==> config.mk <==
export PLATFORM = asap7
export DESIGN_NAME = ttt_game_ctrl_flat
export DESIGN_NICKNAME = d
export VERILOG_FILES = /design/src/rtl/ttt_game_ctrl_if.sv /design/src/rtl/ttt_game_ctrl.sv /design/src/flat_wrapper.sv
export SDC_FILE = /design/constraint.sdc
export NUM_CORES = 1
export LEC_CHECK = 0
export BUFFER_PORTS_ARGS = -buffer_cell BUFx2_ASAP7_75t_R
export CAP_MARGIN = 40
export CORE_UTILIZATION = 30
export CORNER = TC
export DETAILED_ROUTE_END_ITERATION = 7
export GPL_ROUTABILITY_DRIVEN = 0
export PLACE_DENSITY = 0.56
export SETUP_SLACK_MARGIN = 5.0
export SYNTH_ARGS = -nofsm -noshare
export SYNTH_HDL_FRONTEND = slang
export SYNTH_SLANG_ARGS = --single-unit
export TNS_END_PERCENT = 1
==> constraint.sdc <==
# times in ps, capacitances in fF
create_clock -name clk -period 400 [get_ports clk]
set_clock_uncertainty 5 [all_clocks]
set_input_delay 40 -clock clk [delete_from_list [all_inputs] [get_ports clk]]
set_output_delay 40 -clock clk [all_outputs]
set_load 1 [all_outputs]
==> src/rtl/ttt_game_ctrl_if.sv <==
// Move handshake between the move-entry logic and the tic-tac-toe game controller.
interface ttt_game_ctrl_if;
   logic       move_valid;
   logic [3:0] move_pos;
   logic       move_ready;

   modport master (output move_valid, output move_pos, input move_ready);
   modport slave  (input move_valid, input move_pos, output move_ready);
endinterface

==> src/rtl/ttt_game_ctrl.sv <==
// Tic-tac-toe game controller: board storage, move handshake, and a sequential
// line scan through one shared three-in-a-row evaluator.
//
//   state | meaning
//   WAIT  | ready for a move; illegal moves are consumed and flagged
//   SCAN  | evaluating lines 0..7, one per cycle, after a legal move
//   DONE  | game ended (win or draw); holds until new_game or reset

module detect_3inarow (
   input  logic [1:0] cell_a,
   input  logic [1:0] cell_b,
   input  logic [1:0] cell_c,
   output logic       winner,
   output logic [1:0] who
);
   assign winner = (cell_a != 2'b00) && (cell_a == cell_b) && (cell_b == cell_c);
   assign who    = winner ? cell_a : 2'b00;
endmodule

module ttt_game_ctrl #(
   parameter logic [1:0] FIRST_PLAYER = 2'b01
) (
   input  logic               clk,
   input  logic               rst_n,
   input  logic               new_game,
   ttt_game_ctrl_if.slave     mv,
   output logic [17:0]        board,
   output logic [1:0]         turn,
   output logic               illegal_move,
   output logic               game_over,
   output logic [1:0]         who_win,
   output logic [2:0]         win_line,
   output logic               draw
);

   typedef enum logic [1:0] {
      WAIT = 2'd0,
      SCAN = 2'd1,
      DONE = 2'd2
   } state_t;

   state_t      state_q, state_d;
   logic [17:0] board_q, board_d;
   logic [1:0]  turn_q, turn_d;
   logic [3:0]  move_cnt_q, move_cnt_d;
   logic [2:0]  line_cnt_q, line_cnt_d;
   logic        hit_q, hit_d;
   logic [2:0]  hit_line_q, hit_line_d;
   logic [1:0]  hit_who_q, hit_who_d;
   logic        illegal_q, illegal_d;
   logic        game_over_q, game_over_d;
   logic [1:0]  who_win_q, who_win_d;
   logic [2:0]  win_line_q, win_line_d;
   logic        draw_q, draw_d;

   logic [1:0]  cells [9];
   logic [3:0]  idx_a, idx_b, idx_c;
   logic        det_winner;
   logic [1:0]  det_who;
   logic [1:0]  pos_cell;
   logic        move_legal;

   always_comb begin
      for (int i = 0; i < 9; i++) cells[i] = board_q[2*i +: 2];
   end

   always_comb begin
      idx_a = 4'd0;
      idx_b = 4'd1;
      idx_c = 4'd2;
      case (line_cnt_q)
         3'd0: begin idx_a = 4'd0; idx_b = 4'd1; idx_c = 4'd2; end
         3'd1: begin idx_a = 4'd3; idx_b = 4'd4; idx_c = 4'd5; end
         3'd2: begin idx_a = 4'd6; idx_b = 4'd7; idx_c = 4'd8; end
         3'd3: begin idx_a = 4'd0; idx_b = 4'd3; idx_c = 4'd6; end
         3'd4: begin idx_a = 4'd1; idx_b = 4'd4; idx_c = 4'd7; end
         3'd5: begin idx_a = 4'd2; idx_b = 4'd5; idx_c = 4'd8; end
         3'd6: begin idx_a = 4'd0; idx_b = 4'd4; idx_c = 4'd8; end
         3'd7: begin idx_a = 4'd2; idx_b = 4'd4; idx_c = 4'd6; end
         default: ;
      endcase
   end

   detect_3inarow u_det (
      .cell_a (cells[idx_a]),
      .cell_b (cells[idx_b]),
      .cell_c (cells[idx_c]),
      .winner (det_winner),
      .who    (det_who)
   );

   // Out-of-range positions read as an occupied cell so they fall out as illegal.
   assign pos_cell   = (mv.move_pos <= 4'd8) ? cells[mv.move_pos] : 2'b11;
   assign move_legal = (pos_cell == 2'b00);

   always_comb begin
      state_d     = state_q;
      board_d     = board_q;
      turn_d      = turn_q;
      move_cnt_d  = move_cnt_q;
      line_cnt_d  = line_cnt_q;
      hit_d       = hit_q;
      hit_line_d  = hit_line_q;
      hit_who_d   = hit_who_q;
      illegal_d   = 1'b0;
      game_over_d = game_over_q;
      who_win_d   = who_win_q;
      win_line_d  = win_line_q;
      draw_d      = draw_q;

      if (new_game) begin
         state_d     = WAIT;
         board_d     = '0;
         turn_d      = FIRST_PLAYER;
         move_cnt_d  = '0;
         line_cnt_d  = '0;
         hit_d       = 1'b0;
         hit_line_d  = '0;
         hit_who_d   = '0;
         game_over_d = 1'b0;
         who_win_d   = '0;
         win_line_d  = '0;
         draw_d      = 1'b0;
      end else begin
         case (state_q)
            WAIT: begin
               if (mv.move_valid) begin
                  if (move_legal) begin
                     board_d[{mv.move_pos, 1'b0} +: 2] = turn_q;
                     move_cnt_d = move_cnt_q + 4'd1;
                     line_cnt_d = '0;
                     hit_d      = 1'b0;
                     hit_line_d = '0;
                     hit_who_d  = '0;
                     state_d    = SCAN;
                  end else begin
                     illegal_d = 1'b1;
                  end
               end
            end
            SCAN: begin
               if (det_winner && !hit_q) begin
                  hit_d      = 1'b1;
                  hit_line_d = line_cnt_q;
                  hit_who_d  = det_who;
               end
               if (line_cnt_q == 3'd7) begin
                  // Line 7 is folded in combinationally so the verdict lands on this edge.
                  if (hit_q || det_winner) begin
                     who_win_d   = hit_q ? hit_who_q  : det_who;
                     win_line_d  = hit_q ? hit_line_q : 3'd7;
                     game_over_d = 1'b1;
                     state_d     = DONE;
                  end else if (move_cnt_q == 4'd9) begin
                     draw_d      = 1'b1;
                     game_over_d = 1'b1;
                     state_d     = DONE;
                  end else begin
                     turn_d  = turn_q ^ 2'b11;
                     state_d = WAIT;
                  end
               end else begin
                  line_cnt_d = line_cnt_q + 3'd1;
               end
            end
            DONE: ;
            default: state_d = WAIT;
         endcase
      end
   end

   always_ff @(posedge clk or negedge rst_n) begin
      if (!rst_n) begin
         state_q     <= WAIT;
         board_q     <= '0;
         turn_q      <= FIRST_PLAYER;
         move_cnt_q  <= '0;
         line_cnt_q  <= '0;
         hit_q       <= 1'b0;
         hit_line_q  <= '0;
         hit_who_q   <= '0;
         illegal_q   <= 1'b0;
         game_over_q <= 1'b0;
         who_win_q   <= '0;
         win_line_q  <= '0;
         draw_q      <= 1'b0;
      end else begin
         state_q     <= state_d;
         board_q     <= board_d;
         turn_q      <= turn_d;
         move_cnt_q  <= move_cnt_d;
         line_cnt_q  <= line_cnt_d;
         hit_q       <= hit_d;
         hit_line_q  <= hit_line_d;
         hit_who_q   <= hit_who_d;
         illegal_q   <= illegal_d;
         game_over_q <= game_over_d;
         who_win_q   <= who_win_d;
         win_line_q  <= win_line_d;
         draw_q      <= draw_d;
      end
   end

   assign mv.move_ready = (state_q == WAIT);
   assign board         = board_q;
   assign turn          = turn_q;
   assign illegal_move  = illegal_q;
   assign game_over     = game_over_q;
   assign who_win       = who_win_q;
   assign win_line      = win_line_q;
   assign draw          = draw_q;

endmodule

==> src/flat_wrapper.sv <==
// flat-port wrapper written by rule: the top's interface ports become plain ports
module ttt_game_ctrl_flat 
#(
   parameter logic [1:0] FIRST_PLAYER = 2'b01
)
  (clk, rst_n, new_game, board, turn, illegal_move, game_over, who_win, win_line, draw, mv_move_valid, mv_move_pos, mv_move_ready);
  ttt_game_ctrl_if mv_i ();
  input  logic clk;
  input  logic rst_n;
  input  logic new_game;
  output logic [17:0] board;
  output logic [1:0] turn;
  output logic illegal_move;
  output logic game_over;
  output logic [1:0] who_win;
  output logic [2:0] win_line;
  output logic draw;
  input wire logic [$bits(mv_i.move_valid)-1:0] mv_move_valid;
  input wire logic [$bits(mv_i.move_pos)-1:0] mv_move_pos;
  output wire logic [$bits(mv_i.move_ready)-1:0] mv_move_ready;
  assign mv_i.move_valid = mv_move_valid;
  assign mv_i.move_pos = mv_move_pos;
  assign mv_move_ready = mv_i.move_ready;
  ttt_game_ctrl #(.FIRST_PLAYER(FIRST_PLAYER)) u_core (.clk(clk), .rst_n(rst_n), .new_game(new_game), .mv(mv_i), .board(board), .turn(turn), .illegal_move(illegal_move), .game_over(game_over), .who_win(who_win), .win_line(win_line), .draw(draw));
endmodule
==> asap7_excerpts/config.mk <==
# Some lines of asap7/config.mk
# A value set with ?= is a default, which the design's own settings replace.
export DONT_USE_CELLS          = *x1p*_ASAP7* *xp*_ASAP7*
export DONT_USE_CELLS          += SDF* ICG*
export MIN_ROUTING_LAYER       ?= M2
export MIN_CLK_ROUTING_LAYER   ?= M4
export MAX_ROUTING_LAYER       ?= M7
==> asap7_excerpts/tech.lef <==
# Some lines of asap7/lef/asap7_tech_1x_201209.lef
LAYER M1
  TYPE ROUTING ;
  DIRECTION VERTICAL ;
  PITCH 0.036 ;
  WIDTH 0.018 ;
END M1
LAYER M2
  TYPE ROUTING ;
  DIRECTION HORIZONTAL ;
  WIDTH 0.018 ;
  PITCH 0.045 0.036 ;
END M2
LAYER M3
  TYPE ROUTING ;
  DIRECTION VERTICAL ;
  PITCH 0.036 ;
  WIDTH 0.018 ;
END M3
LAYER M4
  TYPE ROUTING ;
  DIRECTION HORIZONTAL ;
  PITCH 0.048 ;
  WIDTH 0.024 ;
END M4
LAYER M5
  TYPE ROUTING ;
  DIRECTION VERTICAL ;
  PITCH 0.048 ;
  WIDTH 0.024 ;
END M5
LAYER M6
  TYPE ROUTING ;
  DIRECTION HORIZONTAL ;
  PITCH 0.064 ;
  WIDTH 0.032 ;
END M6
LAYER M7
  TYPE ROUTING ;
  DIRECTION VERTICAL ;
  PITCH 0.064 ;
  WIDTH 0.032 ;
  TYPE ROUTING ;
  DIRECTION VERTICAL ;
END M7
# Some lines of asap7/lef/asap7sc7p5t_28_R_1x_220121a.lef
SITE asap7sc7p5t
  CLASS CORE ;
  SIZE 0.054 BY 0.270 ;
END asap7sc7p5t
==> asap7_excerpts/setRC.tcl <==
# Some lines of asap7/setRC.tcl
# Resistance in kohm and capacitance in fF, per um of wire. Final timing uses extracted values instead.
set_layer_rc -layer M2 -resistance 4.62311E-02 -capacitance 1.84542E-01
set_layer_rc -layer M3 -resistance 3.63251E-02 -capacitance 1.53955E-01
set_layer_rc -layer M4 -resistance 2.03083E-02 -capacitance 1.89434E-01
set_layer_rc -layer M5 -resistance 1.93005E-02 -capacitance 1.71593E-01
set_layer_rc -layer M6 -resistance 1.18619E-02 -capacitance 1.76146E-01
set_layer_rc -layer M7 -resistance 1.25311E-02 -capacitance 1.47030E-01
set_wire_rc -signal -resistance 3.23151E-02 -capacitance 1.73323E-01
set_wire_rc -clock -resistance 5.13971E-02 -capacitance 1.44549E-01
==> asap7_excerpts/cells.lib <==
/* Parts of the Liberty data used for synthesis and timing (excerpt, values as in the source).
   Cells: for some kinds of gate, the type with the most total area after synthesis of the first
   run. It also covers part of the worst setup path after layout of the first run. Some of that
   path's arcs have their delay table, in full. Of an arc's conditions, only those that set its
   delay on the path are kept. All files have the units and conditions of the first. Other cells,
   attributes and tables are omitted. */
/* asap7/lib/NLDM/asap7sc7p5t_AO_RVT_TT_nldm_211120.lib.gz */
library (asap7sc7p5t_AO_RVT_TT_nldm_211120) {
  delay_model : table_lookup;
  capacitive_load_unit (1,ff);
  leakage_power_unit : "1pW";
  time_unit : "1ps";
  voltage_unit : "1V";
  nom_temperature : 25;
  nom_voltage : 0.7;
  operating_conditions (PVT_0P7V_25C) {
    process : 1;
    temperature : 25;
    voltage : 0.7;
  }
  lu_table_template (delay_template_7x7_x1) {
    variable_1 : input_net_transition;
    variable_2 : total_output_net_capacitance;
  }
  cell (AO21x1_ASAP7_75t_R) {
    area : 0.08748;
    leakage_power () {
      value : 121.333;
    }
    pin (Y) {
      direction : output;
      function : "(A1 * A2) + (B)";
      max_capacitance : 46.08;
    }
    pin (A1) {
      direction : input;
      capacitance : 0.556025;
    }
    pin (A2) {
      direction : input;
      capacitance : 0.57002;
    }
    pin (B) {
      direction : input;
      capacitance : 0.570737;
    }
  }
  cell (AO221x1_ASAP7_75t_R) {
    area : 0.1458;
    pin (Y) {
      direction : output;
      function : "(A1 * A2) + (B1 * B2) + (C)";
      max_capacitance : 46.08;
      timing () {
        related_pin : "A1";
        timing_sense : positive_unate;
        timing_type : combinational;
        when : "(A2 * B1 * !B2 * !C)";
        cell_fall (delay_template_7x7_x1) {
          index_1 ("5, 10, 20, 40, 80, 160, 320");
          index_2 ("0.72, 1.44, 2.88, 5.76, 11.52, 23.04, 46.08");
          values ( \
            "28.8055, 32.371, 38.2994, 48.591, 67.7152, 105.177, 179.87", \
            "30.0075, 33.5783, 39.5075, 49.7775, 68.9144, 106.39, 181.078", \
            "32.0671, 35.6536, 41.5756, 51.8705, 70.9952, 108.471, 183.159", \
            "35.7543, 39.3715, 45.3258, 55.6424, 74.7421, 112.226, 186.917", \
            "41.1159, 44.8649, 51.0079, 61.377, 80.6674, 118.129, 192.805", \
            "48.7278, 52.7553, 59.2069, 69.981, 89.4735, 127.1, 201.882", \
            "58.8675, 63.3675, 70.3724, 81.7132, 101.499, 139.191, 214.034" \
          );
        }
      }
    }
    pin (A1) {
      direction : input;
      capacitance : 0.47191;
    }
    pin (A2) {
      direction : input;
      capacitance : 0.437606;
    }
    pin (B1) {
      direction : input;
      capacitance : 0.517836;
    }
    pin (B2) {
      direction : input;
      capacitance : 0.484954;
    }
    pin (C) {
      direction : input;
      capacitance : 0.481658;
    }
  }
}
/* asap7/lib/NLDM/asap7sc7p5t_OA_RVT_TT_nldm_211120.lib.gz */
library (asap7sc7p5t_OA_RVT_TT_nldm_211120) {
  cell (OAI22x1_ASAP7_75t_R) {
    area : 0.1458;
    leakage_power () {
      value : 175.944;
    }
    pin (Y) {
      direction : output;
      function : "(!A1 * !A2) + (!B1 * !B2)";
      max_capacitance : 46.08;
    }
    pin (A1) {
      direction : input;
      capacitance : 1.07027;
    }
    pin (A2) {
      direction : input;
      capacitance : 1.2082;
    }
    pin (B1) {
      direction : input;
      capacitance : 0.978748;
    }
    pin (B2) {
      direction : input;
      capacitance : 1.12179;
    }
  }
}
/* asap7/lib/NLDM/asap7sc7p5t_SEQ_RVT_TT_nldm_220123.lib */
library (asap7sc7p5t_SEQ_RVT_TT_nldm_220123) {
  lu_table_template (delay_template_7x7) {
    variable_1 : input_net_transition;
    variable_2 : total_output_net_capacitance;
  }
  cell (DFFASRHQNx1_ASAP7_75t_R) {
    area : 0.37908;
    leakage_power () {
      value : 288.555;
    }
    pin (QN) {
      direction : output;
      function : "IQN";
      max_capacitance : 46.08;
      timing () {
        related_pin : "CLK";
        timing_sense : non_unate;
        timing_type : rising_edge;
        cell_rise (delay_template_7x7) {
          index_1 ("5, 10, 20, 40, 80, 160, 320");
          index_2 ("0.72, 1.44, 2.88, 5.76, 11.52, 23.04, 46.08");
          values ( \
            "51.286, 56.4726, 65.0016, 79.1087, 103.387, 149.391, 240.437", \
            "53.0107, 58.1956, 66.7304, 80.8384, 105.117, 151.12, 242.151", \
            "56.3661, 61.5683, 70.0939, 84.197, 108.496, 154.343, 245.679", \
            "61.9452, 67.1315, 75.668, 89.7751, 114.05, 160.054, 251.087", \
            "69.8395, 75.034, 83.5705, 97.6775, 121.97, 167.944, 259.157", \
            "80.5917, 85.7686, 94.3048, 108.414, 132.658, 178.637, 269.669", \
            "94.6007, 99.7828, 108.309, 122.414, 146.703, 192.672, 283.54" \
          );
        }
      }
    }
    pin (CLK) {
      direction : input;
      capacitance : 0.462899;
    }
    pin (D) {
      direction : input;
      capacitance : 0.561679;
    }
    pin (RESETN) {
      direction : input;
      capacitance : 0.73979;
    }
    pin (SETN) {
      direction : input;
      capacitance : 1.07945;
    }
    ff (IQN,IQNN) {
      clear : "!SETN";
      clocked_on : "CLK";
      next_state : "!D";
      preset : "!RESETN";
    }
  }
}
/* asap7/lib/NLDM/asap7sc7p5t_SIMPLE_RVT_TT_nldm_211120.lib.gz */
library (asap7sc7p5t_SIMPLE_RVT_TT_nldm_211120) {
  lu_table_template (delay_template_7x7_x1) {
    variable_1 : input_net_transition;
    variable_2 : total_output_net_capacitance;
  }
  cell (AND2x2_ASAP7_75t_R) {
    area : 0.08748;
    leakage_power () {
      value : 149.786;
    }
    pin (Y) {
      direction : output;
      function : "(A * B)";
      max_capacitance : 92.16;
    }
    pin (A) {
      direction : input;
      capacitance : 0.483326;
    }
    pin (B) {
      direction : input;
      capacitance : 0.526322;
    }
  }
  cell (OR5x1_ASAP7_75t_R) {
    area : 0.11664;
    pin (Y) {
      direction : output;
      function : "(A) + (B) + (C) + (D) + (E)";
      max_capacitance : 46.08;
      timing () {
        related_pin : "B";
        timing_sense : positive_unate;
        timing_type : combinational;
        cell_fall (delay_template_7x7_x1) {
          index_1 ("5, 10, 20, 40, 80, 160, 320");
          index_2 ("0.72, 1.44, 2.88, 5.76, 11.52, 23.04, 46.08");
          values ( \
            "40.2912, 44.8073, 52.0783, 63.9474, 84.4972, 122.653, 197.505", \
            "41.3453, 45.8883, 53.1285, 65.0112, 85.5596, 123.711, 198.561", \
            "43.4673, 48.015, 55.2629, 67.1346, 87.6673, 125.863, 200.691", \
            "47.8563, 52.3407, 59.5825, 71.4489, 92.0036, 130.148, 205.004", \
            "55.5851, 60.2643, 67.7799, 79.8665, 100.514, 138.732, 213.563", \
            "67.1004, 71.9537, 79.4567, 91.8224, 112.855, 151.625, 226.544", \
            "84.306, 89.5504, 97.5761, 110.228, 131.456, 170.203, 245.729" \
          );
        }
      }
    }
    pin (A) {
      direction : input;
      capacitance : 0.516661;
    }
    pin (B) {
      direction : input;
      capacitance : 0.469667;
    }
    pin (C) {
      direction : input;
      capacitance : 0.468006;
    }
    pin (D) {
      direction : input;
      capacitance : 0.468636;
    }
    pin (E) {
      direction : input;
      capacitance : 0.505944;
    }
  }
}
* Use of the excerpt's cells after synthesis of the first run
** Instances and area
- DFFASRHQNx1 :: count 43, area of all instances 16.300 µm²
- OAI22x1 :: count 15, area of all instances 2.187 µm²
- AO21x1 :: count 23, area of all instances 2.012 µm²
- AND2x2 :: count 21, area of all instances 1.837 µm²
- AO221x1 :: count 5, area of all instances 0.729 µm²
- OR5x1 :: count 3, area of all instances 0.350 µm²
- other types (29) :: count 194, area of all instances 17.306 µm²
- all cells :: count 304, area of all instances 40.722 µm²

* Cell delays on the worst setup path of the routed design of the first run
Loads are pin plus wire capacitance. Wire resistance can move a delay away from a plain table lookup.
** Launch
- Kind :: register -> register
- Clock arrival at the launching flip-flop :: 59.1 ps
** Arcs
- DFFASRHQNx1 :: arc CLK -> QN, edges rise -> rise, input wire delay 0.0 ps, input transition 28.5 ps, load capacitance 0.64 fF, cell delay 58.2 ps
- BUFx3 :: arc A -> Y, edges rise -> rise, input wire delay 0.0 ps, input transition 17.8 ps, load capacitance 15.52 fF, cell delay 36.8 ps
- INVx2 :: arc A -> Y, edges rise -> fall, input wire delay 3.9 ps, input transition 54.8 ps, load capacitance 5.06 fF, cell delay 25.1 ps
- AND2x2 :: arc A -> Y, edges fall -> fall, input wire delay 0.5 ps, input transition 30.9 ps, load capacitance 3.73 fF, cell delay 33.7 ps
- AO221x1 :: arc A1 -> Y, edges fall -> fall, input wire delay 0.1 ps, input transition 18.2 ps, load capacitance 0.72 fF, cell delay 31.7 ps
- AO21x1 :: arc B -> Y, edges fall -> fall, input wire delay 0.1 ps, input transition 12.0 ps, load capacitance 3.28 fF, cell delay 31.9 ps
- AND3x1 :: arc B -> Y, edges fall -> fall, input wire delay 0.6 ps, input transition 28.1 ps, load capacitance 1.76 fF, cell delay 25.6 ps
- OA21x2 :: arc A2 -> Y, edges fall -> fall, input wire delay 0.1 ps, input transition 16.1 ps, load capacitance 5.07 fF, cell delay 34.5 ps
- OR5x1 :: arc B -> Y, edges fall -> fall, input wire delay 0.2 ps, input transition 24.9 ps, load capacitance 1.56 fF, cell delay 49.6 ps
- AOI21x1 :: arc A2 -> Y, edges fall -> rise, input wire delay 0.3 ps, input transition 23.0 ps, load capacitance 0.72 fF, cell delay 14.7 ps
** End of the path
- Data arrival time :: 406.6 ps
- Required time :: 435.6 ps
- Slack :: 28.9 ps

==> flow_summary.toml, run 1 <==
[floorplanning]
die_area_um2 = 186.3
die_w_um = 13.65
die_h_um = 13.65
initial_core_util_pct = 30.93
ios = 37
coreArea_um2 = 131.7
rows = 42

[synthesis]
ys_warn_count = 1
synth_top_area_share_pct = 40.03
synth.distinct_cells = 35
seq_area_frac_synth_pct = 40.03
yosysTopAreaCell = "DFFASRHQNx1"
synth_ff_type = "DFFASRHQNx1"
syn_area_um2 = 40.72
synth_common_cells = "DFFASRHQNx1 (43), INVx1 (42), AO21x1 (23)"
ys_seq_elements = 43
yosys-top-cells-area = "DFFASRHQNx1 (40%), OAI22x1 (5.4%), AO21x1 (4.9%)"
synthCells = 304
avgSynthCellArea_um2 = 0.1340
async_flop_share_pct = 100.0
yosysMostFrequentCell = "DFFASRHQNx1"

[drt]
wl_per_cell_um = 2.004
route.detailed.drc = 0
ant_nets = 0
avgViaCountPerCell = 6.643
routed_wl_um = 944
drtPass1Iterations = 4
vias = 3129
drtIter0Drc = 108

[sta]
rsz0062_at_grt = "false"
setup_violations = 0
fin_hold_ws_ps = 0.5051
hold_viol_final = 0
max_freq_mhz = 2695
setup_ws_ps = 28.92
worst_pin_slew_ps = 110.8
maxSlewHeadroom_pct = 65.37
slew_viol_final = 0
period_share_pct = 92.77
setup-tns-final_ps = 0
fin_crit_ps = 371.1

[cells_and_area]
diodes = 0
design_area_um2 = 48.11
stdcell_count = 471
fin_nets = 394
drive_gt1_share_pct = 29.72
fin_util_pct = 36.54
syn2layout_area_growth_pct = 18.15

[clock_tree]
clock_sinks = 43
clock_path_buffers = 2
post_cts_resized = 0
cts_root_buf = "BUFx4"
post-cts-setup-buffers = 0
cts_tree = "done"
clk_pin_slew_worst_paths_ps = 29
cts_inserted_buffers = 5
clk_latency_ps = 58
htreeDepth = 2

[worst_hold_path]
hp-class = "input pin to async pin"

[place]
dp_cells = 460
portBuffers = 36
dp_hpwl_um = 715.6
dp_slack_ps = 29.94
dpl_cell_area_um2 = 47.01

[flow_run]
cap_violations = 0

[grt]
grt_pass1_wl_um = 1501
grt_max_degree = 23
grt_usage_pct = 6.487
grt_pass1_vias = 2899
grt_overflow_total = 0

[worst_setup_path]
cp_max_fo = 18
cp-end-kind = "flop"
path_class = "flop to flop"
required_ps = 436
arrival_ps = 407
cp-start-kind = "flop"

[status]
run_status = "finished, final reports clean"

[power]
leakage_nw = 36.30
power_mw = 0.2606
pwr_density_cell_nw_per_um2 = 5416
ir_worst_vdd_v = 0.001652
[repair_timing]
action	4_1_cts	5_1_grt
hold buffers	3	0
hold endpoints to repair	23	0
endpoints found under the setup margin	0	0
[layer usage]
metal	global-route usage, %	wire (µm)	vias up
M6	0	0	0
M3	13.58	492	159
M2	14.79	371	1752
M4	1.093	50	36
M1	-	-	1182
M7	0	0	-
M5	1.965	30	0
[where the power goes]
group / internal (mW) / switching [mW]
Clock: 0.0358 / 0.0456
Combinational: 0.0401 / 0.0606
Sequential: 0.0760 / 0.00251
Total: 0.152 / 0.109
[registers in the layout, summed over array words and instances (netlist names)]
name / cells
u_core.hit_who_q: 2
u_core.state_q: 2
u_core.who_win: 2
u_core.game_over: 1
u_core.win_line: 3
u_core.board: 18
u_core.hit_line_q: 3
u_core.move_cnt_q: 4
u_core.line_cnt_q: 3
u_core.illegal_move: 1
u_core.turn: 2
u_core.hit_q: 1
u_core.draw: 1
[cells in the final DEF (no fill, tap or decap), types with 2 or more instances in the layout]
cell type	n
BUFx4	5
OAI22x1	15
BUFx2	39
OA211x2	11
NAND2x1	9
AO21x1	23
OAI21x1	6
NOR2x1	18
OR5x1	3
AO21x2	2
AND4x1	4
INVx1	42
AO32x1	7
OR2x2	11
DFFASRHQNx1	43
BUFx3	9
AO221x1	5
TIEHIx1	43
AOI21x1	11
OR4x1	3
AOI211x1	2
OR3x1	16
AND3x1	16
OA21x2	7
AND2x2	21
XNOR2x2	2
AO22x1	4
[cell type report]
| cell class | instances | area, µm² |
|---|---|---|
| clock buffer | 6 | 0.7144 |
| clock inverter | 2 | 0.1750 |
| fill | 671 | 83.54 |
| inverter | 44 | 1.983 |
| multi-input combinational | 201 | 20.98 |
| sequential | 43 | 16.30 |
| tap | 84 | 2.449 |
| tie | 43 | 1.881 |
| timing repair buffer | 48 | 3.630 |
[path summary, 6_finish.rpt]
check | start | endpoint | slack [ps] | cells after the start
min in group clk | mv_move_valid | u_core.illegal_move | 9 | 3
min reg2reg | u_core.draw | u_core.draw | 52 | 1
max in group asynchronous | rst_n | u_core.hit_q | 296 | 3
min | rst_n | u_core.board[15] | 0.5 | 2
max reg2reg | u_core.line_cnt_q[0] | u_core.draw | 29 | 9
max | u_core.line_cnt_q[0] | u_core.draw | 29 | 9
[cells by family (layout without fill, tap and decap cells)]
family | Yosys count | count (layout) | share of synthesized area [%]
AOI/OAI and AO/OA | 95 | 95 | 27.39
xor gates and xnor gates | 2 | 2 | 0.7877
buffers and inverters | 59 | 100 | 8.342
DFF | 43 | 43 | 40.03
other | 1 | 43 | 0.1074
and+or+nand+nor | 104 | 104 | 23.34
[worst max-delay path, cell delays in order, from the launching register on]
cell,delay [ps]
DFFASRHQNx1,58
BUFx3,37
INVx2,25
AND2x2,34
AO221x1,32
AO21x1,32
AND3x1,26
OA21x2,34
OR5x1,50
AOI21x1,15
Note: power is estimated with default switching activity, not from simulation.
==> run 2, diff against run 1 <==
- ABC_AREA: default -> 1
- CAP_MARGIN: 40 -> 10
- CORE_UTILIZATION: 30 -> 41
- PLACE_DENSITY: 0.56 -> 0.68
==> run 2 against run 1 <==
Compared with the run above: the flow now finishes with violations (negative setup slack); final cell count up 35%; sequential power up 3.7%; sequential share of layout area down 8.3 points; synthesized area up 28%; first-iteration DRC count down 31%; clock power down 2.7%; non-clock buffer count up 43; global-route usage up 1.3 points; routed wire length up 19%.
==> flow_summary.toml, run 2 <==
[status]
run_status = "finished, violations left"
violations = "negative setup slack"

[sta]
maxSlewHeadroom_pct = 35.47
setup_violations = 13
fin_hold_ws_ps = 8.255
period_share_pct = 102.6
slew_viol_final = 0
setup_ws_ps = -10.46
max_freq_mhz = 2436
worst_pin_slew_ps = 206.5
rsz0062_at_grt = "true"
hold_viol_final = 0
fin_crit_ps = 410.5
setup-tns-final_ps = -77.86

[synthesis]
synth.distinct_cells = 28
synthCells = 426
ys_seq_elements = 43
synth_ff_type = "DFFASRHQNx1"
synth_common_cells = "INVx1 (73), OAI21x1 (64), DFFASRHQNx1 (43)"
yosysTopAreaCell = "DFFASRHQNx1"
ys_warn_count = 1
avgSynthCellArea_um2 = 0.1226
yosysMostFrequentCell = "INVx1"
syn_area_um2 = 52.21
yosys-top-cells-area = "DFFASRHQNx1 (31%), OAI21x1 (14%), AOI21x1 (7.8%)"
synth_top_area_share_pct = 31.22
seq_area_frac_synth_pct = 31.22
async_flop_share_pct = 100.0

[cells_and_area]
fin_nets = 560
drive_gt1_share_pct = 24.77
fin_util_pct = 51.16
diodes = 0
mostFrequentLayoutCells = "INVx1 (73), OAI21x1 (64), BUFx3 (51)"
design_area_um2 = 63.61
layout_commonest_cell = "INVx1"
syn2layout_area_growth_pct = 21.84
largest_reg_flops = 18
stdcell_count = 635

[power]
pwr_density_cell_nw_per_um2 = 5051
pwr-share-comb_pct = 50.0
internal-power_mw = 0.1767
power_mw = 0.3213
p_seq_share_pct = 25.3
netSwitchingPower_mw = 0.1446
ir_worst_vdd_v = 0.002377
p_sw_share_pct = 45.01
leakage_nw = 53.56
clockPowerShare_pct = 24.7

[floorplanning]
die_w_um = 13.28
ios = 37
die_h_um = 13.28
die_area_um2 = 176.5
coreArea_um2 = 124.3
rows = 41
initial_core_util_pct = 41.99

[clock_tree]
cts_root_buf = "BUFx4"
clock_sinks = 43
clk_latency_ps = 58
clock_path_buffers = 2
cts_tree = "done"
clk_pin_slew_worst_paths_ps = 26
cts_inserted_buffers = 5
htreeDepth = 2

[worst_setup_path]
required_ps = 435
arrival_ps = 445
cp-end-kind = "flop"
r2r_setup_slack_ps = -10
cp-start-kind = "flop"
r2r_cells = 15
cp_max_fo = 6
path_class = "flop to flop"

[grt]
grt_overflow_total = 0
grt_pass1_vias = 3764
grt_usage_pct = 7.836
grt_max_degree = 44
grt_pass1_wl_um = 1820

[drt]
ant_nets = 0
routed-wl-m4_um = 67
drtPass1Iterations = 3
drt-m2-wl_um = 429
top_layer_used = "M5"
avgViaCountPerCell = 6.391
route.detailed.drc = 0
routed_wl_um = 1123
m3_length_um = 596
vias = 4058
wl_per_cell_um = 1.769
drtIter0Drc = 74

[place]
dp_cells = 609
dp_slack_ps = -37.86
dp_hpwl_um = 917.6
dpl_cell_area_um2 = 61.03
portBuffers = 36

[flow_run]
cap_violations = 0

[worst_hold_path]
hp-class = "input pin to async pin"
## run 2: changes by cell type after synthesis, moves of 7 or more
cell,change
NAND2x1,+31
NAND3x1,+18
OAI21x1,+58
OA211x2,-11
NOR2x1,+14
INVx1,+31
AOI21x1,+24
AND2x2,-11
OR2x2,-9
AO32x1,-7
OAI22x1,-14
## run 2: worst paths after layout
check	start	to
hold / removal	rst_n	u_core.move_cnt_q[1]
min in group clk	mv_move_valid	u_core.illegal_move
max in group asynchronous	rst_n	u_core.turn[0]
setup reg to reg	u_core.line_cnt_q[0]	u_core.who_win[1]
setup / recovery	u_core.line_cnt_q[0]	u_core.who_win[1]
hold reg to reg	u_core.who_win[0]	u_core.who_win[0]
## run 2: repair_timing
item	CTS	global route
cloned	0	0
pin swaps	13	9
endpoints found under the setup margin	16	16
hold buffers	1	0
gates resized for setup	2	1
setup buffers	8	9
endpoints found under the hold margin	1	0
## run 2: logic make-up (layout without fill, tap and decap cells)
family,after synthesis,in the layout,synth area share [%]
other,1,43,0.08378
XOR/XNOR,5,5,1.536
flip-flops,43,43,31.22
AO/OA/AOI/OAI,135,135,28.57
AND/OR/NAND/NOR,148,148,29.01
buffers and inverters,94,179,9.578
## run 2: routing by layer
metal	GRT usage [%]	up-vias
M6	0	0
M1	-	1589
M5	1.763	0
M2	17.52	2269
M3	17.19	167
M4	1.477	33
M7	0	-
## run 2: layout make-up
cell class	count	area [µm²]
clock buffer	7	0.7873
tap	82	2.391
timing repair buffer	91	7.596
tie	43	1.881
clock inverter	1	0.08748
sequential	43	16.30
inverter	80	3.630
fill	660	60.73
multi-input combinational	288	30.94
## run 2: worst max-delay path, cell delays in order, from the launching register on
cell         delay (ps)
DFFASRHQNx1          75
BUFx3                32
XOR2x2               30
AOI21x1              25
BUFx3                26
OAI21x1              11
AOI21x1              22
NOR2x1               23
NAND2x1              19
NAND2x1              15
NAND2x2              18
OAI21x1              15
BUFx6f               27
NAND2x2              15
NAND2x2              16
OAI21x1              15
## run 2: power groups by stage
| stage | clock, mW | combinational (mW) | sequential (mW) |
|---|---|---|---|
| 6_report | 0.0792 | 0.161 | 0.0814 |
| 5_1_grt | 0.0835 | 0.167 | 0.0817 |
| 4_1_cts | 0.0810 | 0.150 | 0.0814 |
| 3_5_place_dp | 0 | 0.145 | 0.0840 |
| 3_3_place_gp | 0 | 0.144 | 0.0840 |
| 2_1_floorplan | 0 | 0.114 | 0.0828 |
